<file path="src/rtl/uart_tx_if.sv">
// Parallel-side handshake and serial line of the UART transmitter.
// The system side drives the word and its framing options. The
// transmitter drives the line and the busy flag back.
interface uart_tx_if #(
   parameter int DATA_WIDTH = 8
);

   logic [DATA_WIDTH-1:0] P_DATA;      // word to send
   logic                  DATA_VALID;  // one-cycle strobe qualifying P_DATA/PAR_EN/PAR_TYP
   logic                  PAR_EN;      // 1 = append a parity bit
   logic                  PAR_TYP;     // 0 = even, 1 = odd
   logic                  TX_OUT;      // serial line, idle high
   logic                  Busy;        // high while a frame is on TX_OUT

   // System / FIFO side: supplies words and watches the line.
   modport master (
      output P_DATA,
      output DATA_VALID,
      output PAR_EN,
      output PAR_TYP,
      input  TX_OUT,
      input  Busy
   );

   // Transmitter side: consumes words and drives the line.
   modport slave (
      input  P_DATA,
      input  DATA_VALID,
      input  PAR_EN,
      input  PAR_TYP,
      output TX_OUT,
      output Busy
   );

endinterface : uart_tx_if

</file>
<file path="src/rtl/uart_tx_top.sv">
// UART transmitter core. CLK is already the bit clock, so the core sends
// one bit per cycle. A frame is: start (0), DATA_WIDTH data bits sent LSB
// first, an optional parity bit, and stop (1). The word and its options
// are captured on the accepting edge. A strobe that arrives mid-frame is
// ignored. The line value and Busy come straight from flops, so TX_OUT
// lags the FSM state by one edge.
module uart_tx_top #(
   parameter int DATA_WIDTH = 8
) (
   input  logic      CLK,
   input  logic      RST,     // asynchronous, active low
   uart_tx_if.slave  bus
);

   // Counter width covering 0..DATA_WIDTH-1.
   localparam int CNT_W = (DATA_WIDTH > 1) ? $clog2(DATA_WIDTH) : 1;
   localparam logic [CNT_W-1:0] LAST_BIT = CNT_W'(DATA_WIDTH - 1);

   typedef enum logic [2:0] {
      S_IDLE   = 3'd0,
      S_START  = 3'd1,
      S_DATA   = 3'd2,
      S_PARITY = 3'd3,
      S_STOP   = 3'd4
   } state_e;

   state_e                state_q,   state_d;
   logic [DATA_WIDTH-1:0] data_q,    data_d;
   logic                  par_en_q,  par_en_d;
   logic                  par_typ_q, par_typ_d;
   logic [CNT_W-1:0]      bit_cnt_q, bit_cnt_d;
   logic                  tx_q,      tx_d;
   logic                  busy_q,    busy_d;

   logic                  par_bit;
   logic                  mux_bit;

   // State, capture registers and bit counter.
   // NOTE: the whole datapath is a few flops, not a memory array, so every
   // register gets an async reset. The line is idle and the word is clean
   // straight out of reset or after a reset in the middle of a frame.
   always_ff @(posedge CLK or negedge RST) begin
      if (!RST) begin
         state_q   <= S_IDLE;
         data_q    <= '0;
         par_en_q  <= 1'b0;
         par_typ_q <= 1'b0;
         bit_cnt_q <= '0;
      end else begin
         // NOTE: use non-blocking assignments for every flop. All registers
         // then update together from values sampled before the edge.
         state_q   <= state_d;
         data_q    <= data_d;
         par_en_q  <= par_en_d;
         par_typ_q <= par_typ_d;
         bit_cnt_q <= bit_cnt_d;
      end
   end

   // Next-state logic. Capture happens only in IDLE, which makes any
   // mid-frame strobe or input change invisible to the current frame.
   always_comb begin
      // NOTE: give every output a hold value first. Each branch then only
      // overrides what changes, and no path can infer a latch.
      state_d   = state_q;
      data_d    = data_q;
      par_en_d  = par_en_q;
      par_typ_d = par_typ_q;
      bit_cnt_d = bit_cnt_q;

      unique case (state_q)
         S_IDLE: begin
            if (bus.DATA_VALID) begin
               data_d    = bus.P_DATA;
               par_en_d  = bus.PAR_EN;
               par_typ_d = bus.PAR_TYP;
               bit_cnt_d = '0;
               state_d   = S_START;
            end
         end
         S_START: begin
            bit_cnt_d = '0;
            state_d   = S_DATA;
         end
         S_DATA: begin
            if (bit_cnt_q == LAST_BIT) begin
               bit_cnt_d = '0;
               state_d   = par_en_q ? S_PARITY : S_STOP;
            end else begin
               bit_cnt_d = bit_cnt_q + 1'b1;
            end
         end
         S_PARITY: begin
            state_d = S_STOP;
         end
         S_STOP: begin
            // Return to IDLE. No new word is accepted directly from STOP.
            state_d = S_IDLE;
         end
         default: begin
            state_d   = S_IDLE;
            bit_cnt_d = '0;
         end
      endcase
   end

   // Parity of the captured word. Even parity is the plain XOR. Odd
   // parity is its complement.
   always_comb begin
      par_bit = par_typ_q ? ~(^data_q) : (^data_q);
   end

   // Output mux: the line value belonging to the current state.
   always_comb begin
      mux_bit = 1'b1;
      unique case (state_q)
         S_IDLE:   mux_bit = 1'b1;
         S_START:  mux_bit = 1'b0;
         S_DATA:   mux_bit = data_q[bit_cnt_q];
         S_PARITY: mux_bit = par_bit;
         S_STOP:   mux_bit = 1'b1;
         default:  mux_bit = 1'b1;
      endcase
   end

   // Next values for the output stage. Busy covers every state that puts
   // a frame bit on the line.
   always_comb begin
      tx_d   = mux_bit;
      busy_d = (state_q != S_IDLE);
   end

   // Registered output stage. Reset forces the line idle immediately.
   always_ff @(posedge CLK or negedge RST) begin
      if (!RST) begin
         tx_q   <= 1'b1;
         busy_q <= 1'b0;
      end else begin
         tx_q   <= tx_d;
         busy_q <= busy_d;
      end
   end

   assign bus.TX_OUT = tx_q;
   assign bus.Busy   = busy_q;

endmodule : uart_tx_top

</file>
<file path="src/flat_wrapper.sv">
// flat-port wrapper written by rule: the top's interface ports become plain ports
module uart_tx_top_flat 
#(
   parameter int DATA_WIDTH = 8
)
  (CLK, RST, bus_P_DATA, bus_DATA_VALID, bus_PAR_EN, bus_PAR_TYP, bus_TX_OUT, bus_Busy);
  uart_tx_if #(.DATA_WIDTH(DATA_WIDTH)) bus_i ();
  input  logic CLK;
  input  logic RST;
  input wire logic [$bits(bus_i.P_DATA)-1:0] bus_P_DATA;
  input wire logic [$bits(bus_i.DATA_VALID)-1:0] bus_DATA_VALID;
  input wire logic [$bits(bus_i.PAR_EN)-1:0] bus_PAR_EN;
  input wire logic [$bits(bus_i.PAR_TYP)-1:0] bus_PAR_TYP;
  output wire logic [$bits(bus_i.TX_OUT)-1:0] bus_TX_OUT;
  output wire logic [$bits(bus_i.Busy)-1:0] bus_Busy;
  assign bus_i.P_DATA = bus_P_DATA;
  assign bus_i.DATA_VALID = bus_DATA_VALID;
  assign bus_i.PAR_EN = bus_PAR_EN;
  assign bus_i.PAR_TYP = bus_PAR_TYP;
  assign bus_TX_OUT = bus_i.TX_OUT;
  assign bus_Busy = bus_i.Busy;
  uart_tx_top #(.DATA_WIDTH(DATA_WIDTH)) u_core (.CLK(CLK), .RST(RST), .bus(bus_i));
endmodule
</file>
<file path="config.mk">
export PLATFORM = asap7
export DESIGN_NAME = uart_tx_top_flat
export DESIGN_NICKNAME = d
export VERILOG_FILES = /design/src/rtl/uart_tx_if.sv /design/src/rtl/uart_tx_top.sv /design/src/flat_wrapper.sv
export SDC_FILE = /design/constraint.sdc
export NUM_CORES = 1
export LEC_CHECK = 0
export BUFFER_PORTS_ARGS = -buffer_cell BUFx2_ASAP7_75t_R
export CAP_MARGIN = 5
export CORE_MARGIN = 0.5
export CORE_UTILIZATION = 48
export CORNER = BC
export DETAILED_ROUTE_END_ITERATION = 7
export GPL_TIMING_DRIVEN = 0
export PLACE_DENSITY = 0.76
export SETUP_SLACK_MARGIN = 10.0
export SYNTH_ARGS = -nofsm -noshare
export SYNTH_HDL_FRONTEND = slang
export SYNTH_SLANG_ARGS = --single-unit
</file>
<file path="constraint.sdc">
# times in ps, capacitances in fF
create_clock -name CLK -period 250 [get_ports CLK]
set_clock_uncertainty 15 [all_clocks]
set_input_delay 12.5 -clock CLK [delete_from_list [all_inputs] [get_ports CLK]]
set_output_delay 12.5 -clock CLK [all_outputs]
set_load 1 [all_outputs]
</file>
==> flow_metrics.tcl, run 1 <==
set metrics [dict create \
    outcome "complete, no violations" \
    grt_max_degree 19 \
    ir_worst_vdd_uv 16500 \
    power_leakage_uw 0.0103 \
    p_per_area_mw_per_mm2 38300 \
    power.switching_uw 290 \
    intPower_uw 496 \
    die-width_um 6.56 \
    regArea_um2 6.82 \
    grt_first_pass_wirelength_um 470 \
    start_util_pct 49.9 \
    wl_um 266 \
    port_buffers 14 \
    slew_viol_final 0 \
    ys_seq_area_share_pct 46.0 \
    vias 1133 \
    async_flop_share_pct 100 \
    synthCells 104 \
    numCtsBuffers 3 \
    core_um2 29.7 \
    pin_count 15 \
    path_max_fanout 10 \
    dpl.hpwl_um 171 \
    path_clk_slew_ps 22 \
    grt_usage_pct 8.82 \
    num_rows 20 \
    end_kind "flip-flop" \
    multi_input_area_um2 6.84 \
    area_growth_pct 38.4 \
    required_ps 265 \
    setup_tns_ps 0 \
    max_clock_freq_mhz 5150 \
    seqPwrFrac_pct 29.2 \
    yosys_warnings 1 \
    yosys-top-cells-count "18 x DFFASRHQNx1, 16 x AO21x1, 13 x INVx1" \
    yosysMostFrequentCell "DFFASRHQNx1" \
    worstPathArrival_ps 209 \
    synth_cell_type_count 23 \
    min_period_ps 194 \
    syn_area_um2 14.8 \
    synth_area_per_cell_um2 0.143 \
    final_layout_size_suffix_gt1_share_pct 46.2 \
    clk_path_buf_depth 2 \
    die_h_um 6.56 \
    rsz0062_at_grt "no" \
    route.detailed.drc 0 \
    pwr-share-comb_pct 64.6 \
    synthTopCellsByArea "DFFASRHQNx1 46%, AO21x1 9.4%, XNOR2x2 5.4%, NAND2x1 4.1%, OAI21x1 3.9%" \
    via_per_inst 5.32 \
    ys.flop_type "DFFASRHQNx1" \
    place.gp.congestion 0.507 \
    clock-sinks 18 \
    setup_viol 0 \
    cts_root_buf "BUFx2" \
    drt_iter0_markers 26 \
    yosys.area.top_type "DFFASRHQNx1" \
    n_fill_cell 137 \
    grt_pass1_vias 1153 \
    total_power_uw 786 \
    overflow 0 \
    drtPass1Iterations 2 \
    hp-class "in -> async" \
    finalCritPeriodShare_pct 77.7 \
    clkPwrFrac_pct 6.2 \
    tritoncts "done" \
    avgRoutedWirePerCell_um 1.25 \
    ys_ff_latch 18 \
    clk_latency_ps 33 \
    synth_top_area_share_pct 46.0 \
    fin_nets 188 \
    ant_nets 0 \
    cap_viol_max_count 0 \
    dieArea_um2 43.0 \
    whs_ps 2.34 \
    diodes 0 \
    p_sw_share_pct 36.9 \
    path_class "reg -> reg" \
    relSlewSlack_pct 82.1 \
    finalHoldViolCount 0 \
    htree_levels 1 \
    cts_setup_buffers 0 \
    worst_pin_slew_ps 57.1 \
    cp-start-kind "flip-flop" \
]
[power groups by stage]
stage	logic, uW	registers [uW]	clock network (uW)
floorplan	416	229	0
global placement	450	233	0
detailed placement	457	233	0
CTS	504	229	48.4
global route	529	233	52.0
finish	508	230	48.7
[per-stage QoR]
step	area (um^2)	setup WS (ps)	util, %	instances
2_1_floorplan	15.6	66.2	-	121
3_3_place_gp	17.8	62.2	59.7	175
3_5_place_dp	17.8	62.3	59.7	175
4_1_cts	20.5	58.2	69.0	213
5_1_grt	20.5	52.7	69.0	213
6_report	20.5	55.7	69.0	213
[timing repair]
action                                  in CTS  in global routing
hold endpoints to repair                    28                  0
hold buffers                                35                  0
endpoints found under the setup margin       0                  0
resized for setup                            0                  0
[path summary, 6_finish.rpt]
kind | start | end | slack [ps] | depth (start not counted)
hold / removal | RST | u_core.state_q[1] | 2 | 4
hold reg to reg | u_core.par_en_q | u_core.state_q[2] | 39 | 2
setup reg to reg | u_core.state_q[0] | u_core.data_q[3] | 56 | 7
min in group CLK | bus_DATA_VALID | u_core.bit_cnt_q[0] | 4 | 4
setup / recovery | u_core.state_q[0] | u_core.data_q[3] | 56 | 7
max in group asynchronous | RST | u_core.bus.TX_OUT | 187 | 4
[layer usage]
metal | GRT usage, % | wire length (um)
M6 | 0 | 0
M7 | 0 | 0
M2 | 17.8 | 94
M4 | 1.89 | 15
M3 | 20.1 | 148
M5 | 3.06 | 7
[cell usage in the layout (no fill, tap or decap)]
master,netlist,final
BUFx2,0,52
DFFASRHQNx1,18,18
TIEHIx1,1,18
AO21x1,16,16
INVx1,13,13
NAND2x1,7,7
AND2x2,6,6
OAI21x1,5,5
AND3x1,5,5
XNOR2x2,5,5
NOR2x1,5,5
OA211x2,4,4
OR3x1,3,3
OA21x2,3,3
BUFx4f,2,2
BUFx3,2,2
OR2x2,2,2
AND3x2,1,1
BUFx6f,1,1
XOR2x2,1,1
XNOR2x1,1,1
AND5x1,1,1
OR3x2,1,1
AOI211x1,1,1
[critical path, cell delays in order (launching register included)]
cell and delay, ps:
DFFASRHQNx1 44, BUFx4f 19, AND3x2 29, AND2x2 22, BUFx4f 19, NOR2x1 9
AO21x1 17, BUFx2 13
[layout make-up]
type	count	share of cell area (%)
Buffer	5	2.70
Clock buffer	3	1.07
Inverter	13	2.77
Multi-Input combinational cell	67	33.3
Sequential cell	18	33.2
Tap cell	40	5.68
Tie cell	18	3.84
Timing Repair Buffer	49	17.4
[sequential cells by signal, summed over array words and instances (netlist names)]
register	count
u_core.bus.Busy	1
u_core.par_en_q	1
u_core.state_q	3
u_core.par_typ_q	1
u_core.data_q	8
u_core.bit_cnt_q	3
u_core.bus.TX_OUT	1
[logic make-up after synthesis]
family          after synthesis  synth area share (%)
simple gates                 31                  18.7
xor+xnor                      7                  7.67
flops                        18                  46.0
buf+inv                      18                  7.57
other cells                   1                 0.295
compound gates               29                  19.8
(Power assumes the default switching activity.)
==> inputs of run 2 (changes only) <==
--- a/config.mk
+++ b/config.mk
@@ -12,7 +12,7 @@
 export CORNER = BC
 export DETAILED_ROUTE_END_ITERATION = 7
 export GPL_TIMING_DRIVEN = 0
-export PLACE_DENSITY = 0.76
+export PLACE_DENSITY = 0.78
 export SETUP_SLACK_MARGIN = 10.0
 export SYNTH_ARGS = -nofsm -noshare
 export SYNTH_HDL_FRONTEND = slang
==> constraint.sdc (replaced) <==
# times in ps, capacitances in fF
create_clock -name CLK -period 157 [get_ports CLK]
set_clock_uncertainty 15 [all_clocks]
set_input_delay 7.85 -clock CLK [delete_from_list [all_inputs] [get_ports CLK]]
set_output_delay 7.85 -clock CLK [all_outputs]
set_load 1 [all_outputs]
==> run 2 against run 1 <==
Against the previous run: the run now ends with setup timing unresolved; core utilization up 9.7 points; clock-buffer cell count did not move; routed wire length is 40% higher; largest cell class unchanged; largest power group unchanged.
==> flow_metrics.tcl, run 2 (synthesis results as in run 1) <==
set metrics [dict create \
    path_max_fanout 9 \
    path_class "reg -> reg" \
    violations "setup timing" \
    area_growth_pct 57.9 \
    die-width_um 6.56 \
    worstPathArrival_ps 199 \
    max_clock_freq_mhz 5440 \
    end_kind "flip-flop" \
    dpl.hpwl_um 172 \
    p_per_area_mw_per_mm2 65500 \
    layout_setup_ws_ps -26.8 \
    reg2regPathDepth 6 \
    fin_nets 206 \
    finalCritPeriodShare_pct 117 \
    required_ps 172 \
    rsz0062_at_grt "yes" \
    cts_root_buf "BUFx2" \
    largestRegisters "u_core.data_q x8, u_core.bit_cnt_q x3, u_core.state_q x3" \
    final_common_cell "BUFx2" \
    dieArea_um2 43.0 \
    port_buffers 14 \
    avgRoutedWirePerCell_um 1.61 \
    final_util_pct 78.7 \
    r2r_end "u_core.bus.TX_OUT" \
    via_per_inst 5.73 \
    power_leakage_uw 0.0135 \
    route.detailed.drc 0 \
    clk_latency_ps 33 \
    clock-sinks 18 \
    grt_usage_pct 10.2 \
    finalHoldViolCount 0 \
    tritoncts "done" \
    worst_pin_slew_ps 59.5 \
    whs_ps 6.61 \
    min_path_cells 5 \
    total_power_uw 1530 \
    postPlaceCellArea_um2 17.8 \
    vias 1323 \
    place.gp.congestion 0.494 \
    grt_max_degree 19 \
    path_clk_slew_ps 21 \
    wl_m3_um 206 \
    final_cell_mix "50 x BUFx2, 18 x DFFASRHQNx1, 18 x TIEHIx1" \
    grt_first_pass_wirelength_um 534 \
    relSlewSlack_pct 81.4 \
    drt_iter0_markers 23 \
    final_layout_size_suffix_gt1_share_pct 56.0 \
    largest_register "u_core.data_q" \
    routed.top_layer "M5" \
    htree_levels 1 \
    m4_length_um 40 \
    drtPass1Iterations 3 \
    ant_nets 0 \
    largest_reg_flops 8 \
    pin_count 15 \
    ir_worst_vdd_uv 30600 \
    rr_startpoint "u_core.bit_cnt_q[1]" \
    start_util_pct 49.9 \
    core_um2 29.7 \
    min_from "bus_P_DATA[6]" \
    numCtsBuffers 3 \
    outcome "complete, but fails checks" \
    num_rows 20 \
    setup_viol 14 \
    regToRegSetupSlack_ps -27 \
    slew_viol_final 0 \
    diodes 0 \
    clk_path_buf_depth 2 \
    die_h_um 6.56 \
    overflow 0 \
    wl_um 372 \
    fin_area_um2 23.4 \
    holdPathEnd "u_core.data_q[6]" \
    hp-class "in -> reg" \
    cap_viol_max_count 0 \
    grt_pass1_vias 1221 \
    cp-start-kind "flip-flop" \
    routedLengthm2_um 117 \
    min_period_ps 184 \
]
## run 2: changes by cell type in the layout (fill, tap and decap cells not counted), sizes merged
cell / before / now
BUF: 57 / 75
## run 2: how the worst max path moves through the flow
stage / startpoint / endpoint / cells past startpoint
2_1_floorplan: u_core.data_q[4] / u_core.bus.TX_OUT / 5
3_3_place_gp: u_core.data_q[4] / u_core.bus.TX_OUT / 5
3_5_place_dp: u_core.data_q[4] / u_core.bus.TX_OUT / 5
4_1_cts: u_core.bit_cnt_q[0] / u_core.bus.TX_OUT / 5
5_1_grt: u_core.bit_cnt_q[1] / u_core.bus.TX_OUT / 6
6_report: u_core.bit_cnt_q[1] / u_core.bus.TX_OUT / 6
## run 2: through the flow
stage / setup slack (ps) / setup TNS (ps) / cells
6_report: -26.8 / -160 / 231
4_1_cts: -25.2 / -66.1 / 223
5_1_grt: -30.4 / -208 / 231
3_3_place_gp: -28.7 / -164 / 175
2_1_floorplan: -24.5 / -109 / 121
3_5_place_dp: -28.8 / -172 / 175
## run 2: cell type report
| type | instances | area [um^2] |
|---|---|---|
| multi-input cells | 67 | 7.58 |
| flip-flops and latches | 18 | 6.82 |
| fillers | 102 | 6.33 |
| repair buffers | 67 | 5.53 |
| well taps | 40 | 1.17 |
| tie cells | 18 | 0.787 |
| plain buffers | 5 | 0.729 |
| inverters | 13 | 0.583 |
| clock buffers | 3 | 0.219 |
## run 2: power by group
group	internal (uW)	leakage [uW]	switching, uW
Combinational	652	0.0112	435
Clock	26.2	0.000130	50.4
Sequential	297	0.00208	73.9
Total	975	0.0135	559
## run 2: layer usage
| layer | track usage [%] | up-vias |
|---|---|---|
| M7 | 0 | - |
| M6 | 0 | 0 |
| M5 | 2.96 | 0 |
| M4 | 1.29 | 9 |
| M3 | 24.5 | 110 |
| M2 | 20.4 | 709 |
| M1 | - | 495 |
## run 2: repair_timing
item / CTS / global route
endpoints found under the hold margin: 28 / 0
resized for setup: 12 / 8
pin swaps: 8 / 12
endpoints found under the setup margin: 17 / 17
setup buffers: 12 / 8
gates cloned: 1 / 0
hold buffers: 33 / 0
## run 2: worst max-delay path, stage by stage, from the launching register on
cell	delay, ps
DFFASRHQNx1	45
BUFx6f	18
NAND2x2	6
OA211x2	27
OR3x1	20
OA211x2	25
OR3x2	23
==> inputs of run 3 (changes only) <==
--- a/config.mk
+++ b/config.mk
@@ -8,11 +8,11 @@
 export BUFFER_PORTS_ARGS = -buffer_cell BUFx2_ASAP7_75t_R
 export CAP_MARGIN = 5
 export CORE_MARGIN = 0.5
-export CORE_UTILIZATION = 48
+export CORE_UTILIZATION = 51
 export CORNER = BC
 export DETAILED_ROUTE_END_ITERATION = 7
 export GPL_TIMING_DRIVEN = 0
-export PLACE_DENSITY = 0.78
+export PLACE_DENSITY = 0.82
 export SETUP_SLACK_MARGIN = 10.0
 export SYNTH_ARGS = -nofsm -noshare
 export SYNTH_HDL_FRONTEND = slang
==> run 3 against run 2 <==
Against the previous run: the run still ends with setup timing unresolved; power fell by 7.5%; design area fell by 4.2%; cell count fell by 3.5%; via count rose by 0.15%; critical path depth fell by 1; clock power rose by 3.9%; global-route usage rose by 1.8 points; critical endpoint unchanged; highest routed layer unchanged.
==> flow_metrics.tcl, run 3 (synthesis results as in run 1) <==
set metrics [dict create \
    p_per_area_mw_per_mm2 63200 \
    start_util_pct 54.1 \
    fin_nets 200 \
    grt_first_pass_wirelength_um 596 \
    clkPwrFrac_pct 5.6 \
    power.switching_uw 541 \
    port_buffers 14 \
    place.gp.congestion 0.496 \
    routed.top_layer "M5" \
    grt_max_degree 19 \
    pwr-share-comb_pct 68.2 \
    vias 1325 \
    layout_setup_ws_ps -32.1 \
    max_clock_freq_mhz 5290 \
    stdcell_count 223 \
    core_um2 27.4 \
    violations "setup timing" \
    wl_m3_um 207 \
    drtPass1Iterations 4 \
    finalHoldViolCount 0 \
    place_inst 173 \
    seqPwrFrac_pct 26.2 \
    diodes 0 \
    intPower_uw 877 \
    final_cell_mix "49 x BUFx2, 18 x DFFASRHQNx1, 18 x TIEHIx1" \
    ir_worst_vdd_uv 29500 \
    worst_pin_slew_ps 59.7 \
    clk_latency_ps 34 \
    clock-sinks 18 \
    path_clk_slew_ps 23 \
    hp-class "in -> reg" \
    finalCritPeriodShare_pct 120 \
    path_class "reg -> reg" \
    outcome "complete, but fails checks" \
    overflow 0 \
    wl_um 392 \
    grt_pass1_vias 1223 \
    num_rows 19 \
    tritoncts "done" \
    htree_levels 1 \
    area_growth_pct 51.3 \
    clk_path_buf_depth 2 \
    setup_viol 12 \
    cap_viol_max_count 0 \
    relSlewSlack_pct 81.4 \
    grt_usage_pct 12.0 \
    avgRoutedWirePerCell_um 1.76 \
    rsz0062_at_grt "yes" \
    p_sw_share_pct 38.2 \
    dieArea_um2 40.9 \
    m4_length_um 46 \
    route.detailed.drc 0 \
    dpl.hpwl_um 164 \
    worstPathArrival_ps 205 \
    die_h_um 6.39 \
    ant_nets 0 \
    n_fill_cell 96 \
    largest_register "u_core.data_q" \
    place_ws_ps -28.5 \
    largestRegisters "u_core.data_q x8, u_core.bit_cnt_q x3, u_core.state_q x3" \
    path_max_fanout 6 \
    largest_reg_flops 8 \
    routedLengthm2_um 128 \
    final_common_cell "BUFx2" \
    numCtsBuffers 3 \
    final_layout_size_suffix_gt1_share_pct 53.0 \
    slew_viol_final 0 \
    die-width_um 6.39 \
    min_period_ps 189 \
    pin_count 15 \
    cts_root_buf "BUFx2" \
    via_per_inst 5.94 \
    cp-start-kind "flip-flop" \
    drt_iter0_markers 43 \
    end_kind "flip-flop" \
    required_ps 173 \
    power_leakage_uw 0.0124 \
]
run 3: changes by cell type in the layout (fill, tap and decap cells not counted):
cell     previous run  this run
BUFx12f             1         0
AND2x4              2         1
NAND2x2             3         2
NOR2x1              1         3
NOR2x2              4         2
AND2x2              4         5
NAND2x1             4         5
BUFx3              16        12
BUFx2              50        49
run 3: worst paths after layout:
path                            cells after the start  slack, ps                start                  end
worst min register to register                      2         42     u_core.par_typ_q     u_core.par_typ_q
worst min-delay path                                5          4        bus_P_DATA[2]     u_core.data_q[2]
worst max register to register                      5        -32  u_core.bit_cnt_q[0]    u_core.bus.TX_OUT
worst max-delay path                                5        -32  u_core.bit_cnt_q[0]    u_core.bus.TX_OUT
min in group asynchronous                           5          9                  RST  u_core.bit_cnt_q[2]
max in group asynchronous                           5         86                  RST    u_core.bus.TX_OUT
run 3: power groups by stage:
stage               combinational (uW)  clock (uW)  sequential [uW]
finish                             967        79.6              371
CTS                                902        75.8              364
floorplan                          671           0              365
detailed placement                 733           0              372
global placement                   722           0              372
global route                       987        84.1              373
run 3: timing repair:
action / CTS / global route
setup endpoints to repair: 17 / 17
hold buffers: 32 / 0
gates cloned: 1 / 0
endpoints found under the hold margin: 28 / 0
gates resized for setup: 15 / 1
pin swaps: 10 / 3
setup buffers: 13 / 4
run 3: routing by layer:
layer  track usage, %  vias to the layer above
M1                  -                      484
M2               27.4                      703
M3               26.1                      128
M4               1.74                       10
M5               3.26                        0
M6                  0                        0
M7                  0                        -
run 3: layout make-up:
type	instances	area, um^2	share of cell area [%]
plain buffers	5	0.612	2.73
clock buffers	3	0.219	0.975
inverters	13	0.583	2.60
multi-input cells	67	7.35	32.7
flip-flops and latches	18	6.82	30.4
well taps	38	1.11	4.94
tie cells	18	0.787	3.51
repair buffers	61	4.96	22.1
run 3: stage by stage:
stage | area, um^2 | hold slack, ps | power (uW) | setup TNS, ps | util (%)
CTS | 22.1 | 3.47 | 1340 | -71.6 | 80.6
global route | 22.4 | 4.01 | 1440 | -118 | 81.8
finish | 22.4 | 4.10 | 1420 | -102 | 81.8
detailed placement | 17.8 | 0.862 | 1100 | -176 | 64.9
global placement | 17.8 | 0.583 | 1090 | -162 | 64.9
floorplan | 15.7 | -32.9 | 1040 | -109 | -
run 3: critical path, stage by stage, from the launching register on:
cell	delay [ps]
DFFASRHQNx1	57
INVx1	14
OA211x2	29
OR3x1	20
OA211x2	25
OR3x2	23
